`src/rtl/spi_slave_engine_pkg.sv`:
```
// Shared SPI definitions: clock-phase modes, default geometry and the
// shifter output-bit selector used by the slave engine.
package spi_pkg;

    typedef enum logic {
        CPHA0 = 1'b0,
        CPHA1 = 1'b1
    } cpha_e;

    localparam int unsigned DEFAULT_WIDTH = 8;
    localparam int unsigned DEFAULT_CNT_W = 4;
    localparam int unsigned MAX_WIDTH     = 64;

    // Callers zero-extend their shifter to MAX_WIDTH and pass its real width.
    function automatic logic bit_out(input logic [MAX_WIDTH-1:0] shifter,
                                     input logic                 msb_first,
                                     input int unsigned          width = DEFAULT_WIDTH);
        logic [5:0] top;
        top = 6'(width - 1);
        return msb_first ? shifter[top] : shifter[0];
    endfunction

endpackage

```
`src/rtl/spi_slave_engine.sv`:
```
// SPI slave shift engine (CPOL=0): configurable width, bit order and phase,
// in-frame word index and toggle-based word events for a downstream CDC stage.
module spi_slave_engine
    import spi_pkg::*;
#(
    parameter int unsigned WIDTH     = DEFAULT_WIDTH,
    parameter int unsigned MSB_FIRST = 1,
    parameter int unsigned CPHA      = 0,
    parameter int unsigned CNT_W     = DEFAULT_CNT_W
) (
    input  logic             sclk,
    input  logic             rst_n,
    input  logic             cs_n,
    input  logic             mosi,
    output logic             miso,
    output logic             miso_oe,
    output logic [WIDTH-1:0] rx_data,
    output logic             rx_toggle,
    output logic [CNT_W-1:0] rx_idx,
    input  logic [WIDTH-1:0] tx_data,
    output logic             tx_toggle,
    output logic             frame_active
);

    localparam int unsigned      BIT_W    = $clog2(WIDTH);
    localparam logic [BIT_W-1:0] LAST_BIT = BIT_W'(WIDTH - 1);
    localparam cpha_e            MODE     = cpha_e'(CPHA[0]);
    localparam logic             MSB      = (MSB_FIRST != 0);

    logic             samp_clk;
    logic             launch_clk;
    logic [BIT_W-1:0] bit_cnt;
    logic [CNT_W-1:0] word_cnt;
    logic [WIDTH-2:0] rx_shift;
    logic [WIDTH-1:0] rx_word;
    logic             word_done;
    logic [WIDTH-1:0] tx_shift;
    logic [WIDTH-1:0] tx_src;
    logic             tx_live;
    logic             tx_load;

    assign samp_clk   = (MODE == CPHA1) ? ~sclk : sclk;
    assign launch_clk = ~samp_clk;
    assign miso_oe    = ~cs_n;

    assign word_done = (bit_cnt == LAST_BIT);
    assign rx_word   = MSB ? {rx_shift, mosi} : {mosi, rx_shift};

    always_ff @(posedge samp_clk or posedge cs_n) begin
        if (cs_n) begin
            bit_cnt      <= '0;
            word_cnt     <= '0;
            rx_shift     <= '0;
            frame_active <= 1'b0;
        end else if (!rst_n) begin
            bit_cnt      <= '0;
            word_cnt     <= '0;
            rx_shift     <= '0;
            frame_active <= 1'b1;
        end else begin
            frame_active <= 1'b1;
            rx_shift     <= MSB ? rx_word[WIDTH-2:0] : rx_word[WIDTH-1:1];
            bit_cnt      <= word_done ? '0 : bit_cnt + 1'b1;
            if (word_done) begin
                word_cnt <= word_cnt + 1'b1;
            end
        end
    end

    // bit_cnt is held at zero while cs_n is high, so word_done already implies an open frame.
    always_ff @(posedge samp_clk) begin
        if (!rst_n) begin
            rx_data   <= '0;
            rx_idx    <= '0;
            rx_toggle <= 1'b0;
        end else if (word_done) begin
            rx_data   <= rx_word;
            rx_idx    <= word_cnt;
            rx_toggle <= ~rx_toggle;
        end
    end

    // Until the first launch edge of a frame the shifter reads tx_data directly,
    // which gives the transparent parallel load while cs_n is high.
    assign tx_src  = tx_live ? tx_shift : tx_data;
    assign tx_load = (bit_cnt == '0) && (frame_active || (MODE == CPHA1));

    always_ff @(posedge launch_clk or posedge cs_n) begin
        if (cs_n) begin
            tx_live <= 1'b0;
        end else begin
            tx_live <= 1'b1;
        end
    end

    always_ff @(posedge launch_clk) begin
        if (!rst_n) begin
            tx_shift  <= '0;
            tx_toggle <= 1'b0;
        end else if (miso_oe) begin
            if (tx_load) begin
                tx_shift  <= tx_data;
                tx_toggle <= ~tx_toggle;
            end else begin
                tx_shift  <= MSB ? {tx_src[WIDTH-2:0], 1'b0} : {1'b0, tx_src[WIDTH-1:1]};
            end
        end
    end

    assign miso = cs_n ? 1'b0 : bit_out(MAX_WIDTH'(tx_src), MSB, WIDTH);

endmodule

```
`config.mk`:
```
export PLATFORM = asap7
export DESIGN_NAME = spi_slave_engine
export DESIGN_NICKNAME = d
export VERILOG_FILES = /design/src/rtl/spi_slave_engine_pkg.sv /design/src/rtl/spi_slave_engine.sv
export SDC_FILE = /design/constraint.sdc
export NUM_CORES = 1
export LEC_CHECK = 0
export BUFFER_PORTS_ARGS = -buffer_cell BUFx2_ASAP7_75t_R
export CORE_MARGIN = 1.5
export CORE_UTILIZATION = 61
export CORNER = TC
export CTS_CLUSTER_DIAMETER = 8
export DETAILED_ROUTE_END_ITERATION = 10
export PLACE_DENSITY = 0.95
export SLEW_MARGIN = 20
export SYNTH_ARGS = -nofsm -noshare
export SYNTH_HDL_FRONTEND = slang
export SYNTH_SLANG_ARGS = --single-unit
export TNS_END_PERCENT = 50
```
`constraint.sdc`:
```
# times in ps, capacitances in fF
create_clock -name sclk -period 644 [get_ports sclk]
set_clock_uncertainty 15 [all_clocks]
set_input_delay 32.2 -clock sclk [delete_from_list [all_inputs] [get_ports sclk]]
set_output_delay 32.2 -clock sclk [all_outputs]
set_load 0.5 [all_outputs]
```
Word level (Yosys, flattened, before mapping). Cells that the tools add are included. W data, S select, Z words.

Equality and inequality tests: 2. Bitwise operators: 3. Add/sub/neg operators: 2. Reductions and logical operators: 3. Mux-type cells: 8.

Operators with widths (count): $mux W8 (2); $mux W4 (2); $mux W7 (1); $mux W3 (2); $add A4 B1 Y4 const B (1); $add A3 B1 Y3 const B (1); $eq A3 B3 Y1 const B (1); $logic_not A3 Y1 (1); $not A1 Y1 (3); $ne A2 B1 Y1 const B (1); $reduce_and A2 Y1 (1); $logic_and A1 B1 Y1 (1); $mux W1 (1).

Input port bits: 12. Word-level logic and storage cells: 28. Output and inout bits: 17. Register bits: 38.

Logic depth before layout (Yosys ltp). Gate-level depths: netlist (run 1).

Depth in word-level cells: 3. Depth in mapped cells: 6. Depth with buffers taken out: 4.

==> results of run 1 <==
worst reg2reg max path, stage by stage, from the launching register on:
cell and delay, ps:
DFFASRHQNx1 84, AND4x1 67, AO32x1 53, AO21x1 23
metal layers:
| metal | GRT usage [%] | routed length, um | up-vias |
|---|---|---|---|
| M1 | - | - | 656 |
| M2 | 11.7 | 143 | 855 |
| M3 | 12.1 | 213 | 92 |
| M4 | 2.14 | 28 | 27 |
| M5 | 2.37 | 21 | 0 |
| M6 | 0 | 0 | 0 |
| M7 | 0 | 0 | - |
final cells by class:
class                           count  area share, %
Clock inverter                      1          0.148
Clock buffer                        8           2.67
Tap cell                           46           4.55
Inverter                           29           4.35
Tie cell                           18           2.67
Timing Repair Buffer               35           9.29
Multi-Input combinational cell    101           34.0
Sequential cell                    38           42.3
layout by cell type (no fill, tap or decap), drive strengths merged:
master / netlist / routed
BUF: 12 / 43
INV: 30 / 30
NAND2: 21 / 21
TIEHI: 1 / 18
DFFASRHQN: 16 / 16
AND2: 14 / 14
NOR2: 14 / 14
OA211: 13 / 13
DFFHQN: 13 / 13
DFFLQN: 9 / 9
OA21: 8 / 8
AO32: 7 / 7
AO21: 7 / 7
AND3: 5 / 5
XNOR2: 4 / 4
OR3: 2 / 2
OAI21: 2 / 2
OR4: 1 / 1
XOR2: 1 / 1
AND4: 1 / 1
AND5: 1 / 1
logic make-up after synthesis:
group	count (synthesis)
xor+xnor	5
buf+inv	42
flops	38
other cells	1
simple gates	59
compound gates	37
flip-flops by register name, summed over array words and instances, names as in the netlist:
signal        flops
bit_cnt           3
frame_active      1
rx_data           8
rx_idx            4
rx_shift          7
rx_toggle         1
tx_live           1
tx_shift          8
tx_toggle         1
word_cnt          4
final timing paths:
check / slack, ps / from / to / cells after the start
max: 68 / tx_live / miso / 4
min: 10 / mosi / rx_data[0] / 3
max reg2reg: 73 / bit_cnt[0] / tx_shift[1] / 3
min reg2reg: 45 / rx_shift[4] / rx_shift[5] / 2
max in group asynchronous: 290 / cs_n / tx_live / 2
min in group asynchronous: 31 / cs_n / word_cnt[0] / 3
power groups by stage:
stage | clock [mW] | combinational, mW | sequential (mW)
final | 0.0430 | 0.0152 | 0.0629
after detailed placement | 0.000677 | 0.0148 | 0.0653
after global routing | 0.0453 | 0.0160 | 0.0630
after CTS | 0.0432 | 0.0151 | 0.0629
after global placement | 0.000677 | 0.0147 | 0.0652
after floorplan | 0.000677 | 0.0122 | 0.0650
what timing repair did:
item,in CTS,in global routing
hold buffers,2,0
setup buffers,0,0
resized for setup,0,0
hold endpoints to repair,2,0
==> metrics.csv, run 1 <==
stage,metric,value,unit
clock_network,clock tree from TritonCTS,done,
run,count of maximum capacitance violations,0,
setup_path,delay of the slowest cell on the worst path,60,ps
grt,global-route total usage across every layer,5.82,%
die,die span in y,9.38,um
power_and_ir_drop,overall power consumption,121,uW
finish,"non-filler cells, final",276,
yosys,portion of the post-synthesis area used by sequential elements,50.2,%
run_status,status,finished clean,
yosys,yosys synthesis warning count,1,
routing,# DRC,0,
setup_path,path type of the worst setup path,reg2out,
routing,average detailed-routed wire length per instance,1.47,um
yosys,top-count cell post-synth,INVx1,
die,Die ar.,88.0,sq um
die,# IOs,29,
place,placed cell count,264,
yosys,simple logic cell fraction of the synthesized area,21.1,%
power_and_ir_drop,net switching power,32.7,uW
place,placed standard-cell area,28.3,sq um
yosys,number of register bits inferred by synthesis,38,
setup_path,Worst setup SP type,flop,
yosys,top cells by area in the synthesized netlist,"DFFASRHQNx1, DFFHQNx1, DFFLQNx1",
clock_network,Clock Tree Buf Depth,2,
setup_path,largest fanout of any net on the critical path,2,
sta,worst slack on hold paths,9.72,ps
power_and_ir_drop,combinational cell fraction of total power,12.5,%
yosys,library cell occupying the most area in the post-synthesis netlist,DFFASRHQNx1,
routing,total length of routed wires,407,um
finish,share of post-route cells with drive strength above 1,37.0,%
yosys,dominant combinational cell family by area after synthesis,simple AND/OR/NAND/NOR gates,
setup_path,kind of end point of the critical path,primary output,
finish,final non-filler cell area,29.5,sq um
finish,ant diodes,0,
sta,number of setup violations in the final report,0,
yosys,ranking of synthesized cells by instance count,"INVx1, NAND2x1, DFFASRHQNx1",
grt,Congestion Overflow GR,0,
yosys,adder and majority cell fraction of the synthesized area,0,%
sta,setup repair after global routing missed its margin,no,
power_and_ir_drop,Internal,88.4,uW
die,site row count,23,
die,initial core utilization,63.3,%
yosys,fraction of post-synthesis cell area in the top cell type by area,24.4,%
setup_path,combined buffer and inverter count along the critical path,2,
finish,combined area of the multi-input logic cells,10.0,sq um
sta,Final Slew Violations,0,
sta,setup TNS,0,ps
sta,"Worst Setup Slack, final",68.5,ps
clock_network,clock sink count,38,
place,final weighted congestion in routability-driven placement,0.495,
power_and_ir_drop,power per standard cell area,4110,nW/um^2
clock_network,htree depth,2,
finish,Finished Core Util,75.2,%
grt,number of global-route vias before repair,1539,
worst_hold_path,HP Class,in2reg,
yosys,xor/xnor cell area share of the yosys netlist,3.23,%
yosys,number of instances in the synthesized netlist,182,
clock_network,cell chosen for the clock root,BUFx2,
clock_network,CTS clock-pin slew for the worst setup and hold paths,36,ps
sta,Worst-Margin Slew,118,ps
place,placed wire-length estimate after detailed placement,282,um
finish,FILL cells,183,
sta,Worst slew margin,63.1,%
die,width of the chip,9.38,um
clock_network,number of CTS-inserted buffers,5,
yosys,complex-gate fraction of the synthesized area,16.1,%
yosys,post-synthesis average cell area,0.137,sq um
grt,global-route wire length before repair,669,um
yosys,flip-flop cell with the highest count after synthesis,DFFASRHQNx1,
finish,growth of design area from synthesis to finish,18.7,%
die,Core Footprint,39.2,sq um
routing,number of DRC markers after the initial detailed-route iteration,39,
power_and_ir_drop,worst ir drop on vdd,1.56,mV
routing,router iterations before antenna repair,3,
setup_path,data arrival time of the worst path,528,ps
routing,Antenna Nets Post-Route,0,
routing,via density per instance,5.91,
place,IO buf count,28,
setup_path,kind of cell with the highest combined delay on the critical path,flip-flops,
setup_path,cell at the slowest stage of the critical path,DFFASRHQNx1,
yosys,distinct cell type count after synthesis,25,
sta,Final Hold Violating Endpoints,0,
finish,Sequential Area,12.5,sq um
finish,number of nets in the layout,241,
yosys,Netlist Area Pre-Place,24.8,sq um
power_and_ir_drop,sequential share of power,51.9,%
setup_path,CP cell instances,INVx1 -> NAND2x1 -> OA211x2 -> BUFx2,
clock_network,clock latency at the later pin of the worst-skew pair,64,ps
power_and_ir_drop,clock network power share,35.5,%
routing,detailed-route via count,1630,
setup_path,Critical Path RT,597,ps
power_and_ir_drop,switching part of the total,27.0,%
grt,maximum number of pins on one net before global-route repair,38,
yosys,Async SR Flop Fraction,42.1,%
power_and_ir_drop,leakage power,24.3,nW
place,DP Worst Slack,80.9,ps
Power figures use the tool's default switching activity.
==> inputs of run 2 (changes only) <==
--- a/config.mk
+++ b/config.mk
@@ -6,12 +6,13 @@
 export NUM_CORES = 1
 export LEC_CHECK = 0
 export BUFFER_PORTS_ARGS = -buffer_cell BUFx2_ASAP7_75t_R
+export CAP_MARGIN = 5
 export CORE_MARGIN = 1.5
-export CORE_UTILIZATION = 61
+export CORE_UTILIZATION = 56
 export CORNER = TC
 export CTS_CLUSTER_DIAMETER = 8
 export DETAILED_ROUTE_END_ITERATION = 10
-export PLACE_DENSITY = 0.95
+export PLACE_DENSITY = 0.91
 export SLEW_MARGIN = 20
 export SYNTH_ARGS = -nofsm -noshare
 export SYNTH_HDL_FRONTEND = slang
==> constraint.sdc (replaced) <==
# times in ps, capacitances in fF
create_clock -name sclk -period 571 [get_ports sclk]
set_clock_uncertainty 15 [all_clocks]
set_input_delay 28.55 -clock sclk [delete_from_list [all_inputs] [get_ports sclk]]
set_output_delay 28.55 -clock sclk [all_outputs]
set_load 0.5 [all_outputs]
==> metrics.csv, run 2 (synthesis gave the netlist of run 1 again) <==
stage,metric,value,unit
clock_network,setup repair bufs after CTS,0,
grt,global-route total usage across every layer,5.21,%
sta,Final Slew Violations,0,
finish,"commonest non-fill, non-tap cell in the layout",BUFx2,
routing,routed length on M2,127,um
run_status,status,finished clean,
grt,global-route wire length before repair,614,um
routing,# DRC,0,
die,site row count,24,
sta,setup repair after global routing missed its margin,no,
clock_network,htree depth,2,
sta,Final Hold Violating Endpoints,0,
finish,ant diodes,0,
routing,average detailed-routed wire length per instance,1.34,um
clock_network,Clock Tree Buf Depth,2,
setup_path,largest fanout of any net on the critical path,2,
finish,"non-filler cells, final",278,
die,# IOs,29,
die,initial core utilization,57.7,%
power_and_ir_drop,combinational cell fraction of total power,13.3,%
power_and_ir_drop,power per standard cell area,4410,nW/um^2
setup_path,Crit Reg-Reg Startpoint,bit_cnt[0],
power_and_ir_drop,sequential share of power,54.8,%
power_and_ir_drop,leakage power,23.6,nW
setup_path,Worst setup SP type,flop,
run,count of maximum capacitance violations,0,
worst_hold_path,endpoint of the worst hold-timing path,rx_data[0],
routing,detailed-route via count,1641,
routing,via density per instance,5.90,
clock_network,number of CTS-inserted buffers,5,
finish,"commonest non-fill, non-tap cells in the layout","BUFx2, INVx1, NAND2x1",
setup_path,kind of end point of the critical path,primary output,
place,final weighted congestion in routability-driven placement,0.489,
finish,share of post-route cells with drive strength above 1,37.0,%
routing,router iterations before antenna repair,2,
die,Core Footprint,43.0,sq um
worst_hold_path,HP Class,in2reg,
routing,Antenna Nets Post-Route,0,
setup_path,capturing point of the worst reg2reg path,tx_shift[1],
sta,Worst slew margin,63.4,%
setup_path,Worst R2R Path Depth,3,
clock_network,cell chosen for the clock root,BUFx2,
clock_network,post-cts resize count,0,
setup_path,path type of the worst setup path,reg2out,
sta,worst slack on hold paths,5.33,ps
place,placed wire-length estimate after detailed placement,274,um
grt,maximum number of pins on one net before global-route repair,25,
finish,Regs by FF count,"rx_data: 8 flops, tx_shift: 8 flops, rx_shift: 7 flops",
grt,Congestion Overflow GR,0,
power_and_ir_drop,net switching power,36.4,uW
place,placed cell count,268,
setup_path,data arrival time of the worst path,490,ps
setup_path,reg2reg setup slack,39,ps
sta,Worst-Margin Slew,117,ps
power_and_ir_drop,worst ir drop on vdd,1.03,mV
routing,routed length on M3,192,um
die,width of the chip,9.66,um
clock_network,clock tree from TritonCTS,done,
die,Die ar.,93.3,sq um
sta,setup TNS,0,ps
worst_hold_path,worst hold start,mosi,
routing,detailed-routed wire length on M4,28,um
finish,final non-filler cell area,29.3,sq um
finish,FILL cells,236,
finish,number of nets in the layout,242,
grt,number of global-route vias before repair,1519,
power_and_ir_drop,Internal,93.0,uW
finish,growth of design area from synthesis to finish,18.1,%
setup_path,Critical Path RT,527,ps
die,die span in y,9.66,um
clock_network,clock latency at the later pin of the worst-skew pair,64,ps
power_and_ir_drop,clock network power share,31.9,%
worst_hold_path,instance count along the most critical hold path,3,
place,IO buf count,28,
place,placed standard-cell area,28.5,sq um
clock_network,CTS clock-pin slew for the worst setup and hold paths,34,ps
finish,Finished Core Util,68.2,%
power_and_ir_drop,switching part of the total,28.1,%
routing,total length of routed wires,372,um
clock_network,clock sink count,38,
sta,number of setup violations in the final report,0,
routing,number of DRC markers after the initial detailed-route iteration,53,
## run 2: worst max-delay path by stage
stage	from	to	slack, ps	depth (start not counted)
6_report	tx_live	miso	37	4
5_1_grt	tx_live	miso	26	4
4_1_cts	tx_live	miso	35	4
3_5_place_dp	bit_cnt[0]	tx_shift[1]	47	3
3_3_place_gp	bit_cnt[0]	tx_shift[1]	48	3
2_1_floorplan	tx_live	miso	67	5
## run 2: worst max-delay path: stages, from the launching register on
cell,delay [ps]
DFFASRHQNx1,60
INVx1,18
NAND2x1,9
OA211x2,34
BUFx2,19
## run 2: area by class of cell
type                       count  area, sq um  area share [%]
timing repair buffer          36         2.70            9.19
clock buffer                   6        0.539            1.84
tie                           18        0.787            2.68
tap                           48         1.40            4.77
inverter                      29         1.28            4.37
clock inverter                 2        0.117           0.398
sequential                    38         12.5            42.5
multi-input combinational    101         10.0            34.2
## run 2: what timing repair did
action                                  4_1_cts  5_1_grt
hold buffers                                  3        0
endpoints found under the hold margin         4        0
endpoints found under the setup margin        0        0
## run 2: power by group through the flow
stage                     registers (mW)  clock network, mW  logic (mW)
after floorplan                   0.0733           0.000763      0.0138
after global placement            0.0735           0.000763      0.0167
after detailed placement          0.0736           0.000763      0.0168
after CTS                         0.0709             0.0417      0.0173
after global routing              0.0710             0.0442      0.0182
final                             0.0709             0.0412      0.0173
## run 2: per-stage QoR
step / power (mW) / setup slack (ps)
final: 0.129 / 37.0
after global routing: 0.133 / 25.8
after floorplan: 0.0879 / 67.3
after detailed placement: 0.0911 / 46.6
after global placement: 0.0910 / 48.3
after CTS: 0.130 / 35.4
## run 2: per-layer routing
| layer | vias up | GRT usage (%) | part of all wire [%] |
|---|---|---|---|
| M1 | 657 | - | - |
| M2 | 868 | 10.0 | 34 |
| M3 | 93 | 10.9 | 52 |
| M4 | 23 | 1.94 | 7.5 |
| M5 | 0 | 2.43 | 6.2 |
| M6 | 0 | 0 | 0 |
| M7 | - | 0 | 0 |
==> inputs of run 3 (changes only) <==
--- a/config.mk
+++ b/config.mk
@@ -7,7 +7,6 @@
 export LEC_CHECK = 0
 export BUFFER_PORTS_ARGS = -buffer_cell BUFx2_ASAP7_75t_R
 export CAP_MARGIN = 5
-export CORE_MARGIN = 1.5
 export CORE_UTILIZATION = 56
 export CORNER = TC
 export CTS_CLUSTER_DIAMETER = 8
==> metrics.csv, run 3 (synthesis gave the netlist of run 1 again) <==
stage,metric,value,unit
setup_path,path type of the worst setup path,reg2out,
clock_network,CTS clock-pin slew for the worst setup and hold paths,33,ps
finish,Sequential Area,12.5,sq um
die,# IOs,29,
grt,maximum number of pins on one net before global-route repair,21,
worst_hold_path,HP Class,in2async,
sta,setup TNS,0,ps
clock_network,hold buffer count at CTS,4,
setup_path,data arrival time of the worst path,492,ps
die,Die ar.,75.0,sq um
grt,global-route wire length before repair,654,um
clock_network,post-cts resize count,0,
die,width of the chip,8.66,um
sta,Worst-Margin Slew,124,ps
setup_path,CP cell instances,INVx1 -> NAND2x1 -> OA211x2 -> BUFx2,
grt,Congestion Overflow GR,0,
place,IO buf count,28,
sta,setup repair after global routing missed its margin,no,
finish,ant diodes,0,
setup_path,Worst setup SP type,flop,
clock_network,clock tree from TritonCTS,done,
finish,combined area of the multi-input logic cells,10.0,sq um
routing,via density per instance,5.78,
setup_path,largest fanout of any net on the critical path,2,
power_and_ir_drop,worst ir drop on vdd,1.48,mV
run_status,status,finished clean,
sta,number of setup violations in the final report,0,
setup_path,combined buffer and inverter count along the critical path,2,
clock_network,htree depth,2,
grt,global-route total usage across every layer,6.75,%
routing,number of DRC markers after the initial detailed-route iteration,32,
sta,Final Slew Violations,0,
finish,"commonest non-fill, non-tap cells in the layout","BUFx2, INVx1, NAND2x1",
run,count of maximum capacitance violations,0,
sta,Worst slew margin,61.1,%
finish,FILL cells,226,
power_and_ir_drop,power per standard cell area,4420,nW/um^2
clock_network,setup repair bufs after CTS,0,
clock_network,clock sink count,38,
finish,growth of design area from synthesis to finish,18.7,%
place,final weighted congestion in routability-driven placement,0.488,
die,die span in y,8.66,um
routing,average detailed-routed wire length per instance,1.35,um
place,DP Worst Slack,46.2,ps
setup_path,kind of cell with the highest combined delay on the critical path,flip-flops,
die,site row count,24,
finish,share of post-route cells with drive strength above 1,37.5,%
routing,total length of routed wires,378,um
routing,# DRC,0,
setup_path,Critical Path RT,527,ps
clock_network,cell chosen for the clock root,BUFx2,
setup_path,delay of the slowest cell on the worst path,62,ps
setup_path,kind of end point of the critical path,primary output,
clock_network,number of CTS-inserted buffers,5,
place,placed wire-length estimate after detailed placement,273,um
setup_path,cell at the slowest stage of the critical path,DFFASRHQNx1,
finish,Regs by FF count,"rx_data: 8 flops, tx_shift: 8 flops, rx_shift: 7 flops",
sta,Final Hold Violating Endpoints,0,
grt,number of global-route vias before repair,1568,
die,initial core utilization,58.2,%
routing,router iterations before antenna repair,2,
clock_network,clock latency at the later pin of the worst-skew pair,63,ps
sta,"Worst Setup Slack, final",35.0,ps
finish,"commonest non-fill, non-tap cell in the layout",BUFx2,
clock_network,Clock Tree Buf Depth,2,
routing,detailed-route via count,1618,
routing,Antenna Nets Post-Route,0,
die,Core Footprint,42.7,sq um
power_and_ir_drop,leakage power,23.8,nW
finish,number of nets in the layout,244,
-- run 3: worst paths after layout --
| check | startpoint | endpoint | slack, ps | cells past startpoint |
|---|---|---|---|---|
| hold / removal | cs_n | rx_shift[6] | 3 | 4 |
| setup reg to reg | bit_cnt[0] | tx_shift[1] | 38 | 3 |
| setup / recovery | tx_live | miso | 35 | 4 |
| min in group sclk | mosi | rx_data[0] | 8 | 3 |
| max in group asynchronous | cs_n | tx_live | 224 | 4 |
| hold reg to reg | rx_shift[5] | rx_shift[6] | 49 | 2 |
-- run 3: per-stage QoR --
step	hold WS (ps)	cell area (sq um)	std cells	util [%]	total power, mW
after floorplan	20.3	25.6	199	-	0.0879
after global placement	39.3	28.5	268	66.8	0.0910
after CTS	0.0434	29.4	279	68.9	0.130
after global routing	1.92	29.5	280	69.1	0.134
after detailed placement	39.7	28.5	268	66.8	0.0912
final	2.58	29.5	280	69.1	0.130
-- run 3: per-layer routing --
metal	vias up	global-route usage (%)	routed length, um
M7	-	0	0
M6	0	0	0
M5	0	3.02	22
M4	27	2.67	28
M3	83	14.4	199
M2	847	12.7	128
M1	661	-	-
-- run 3: report_power, final --
| group | internal, mW | switching (mW) |
|---|---|---|
| logic | 0.00843 | 0.00914 |
| clock network | 0.0170 | 0.0248 |
| registers | 0.0689 | 0.00206 |
| total | 0.0943 | 0.0360 |
-- run 3: area by class of cell --
cell class / count / share of cell area (%)
timing repair buffer: 38 / 9.64
sequential: 38 / 42.3
clock buffer: 6 / 1.93
inverter: 29 / 4.35
tap: 48 / 4.75
multi-input combinational: 101 / 34.0
clock inverter: 2 / 0.346
tie: 18 / 2.67
-- run 3: tightest hold or removal path: stages --
cell and delay [ps]:
BUFx2 15, BUFx2 18, INVx1 14, BUFx3 27
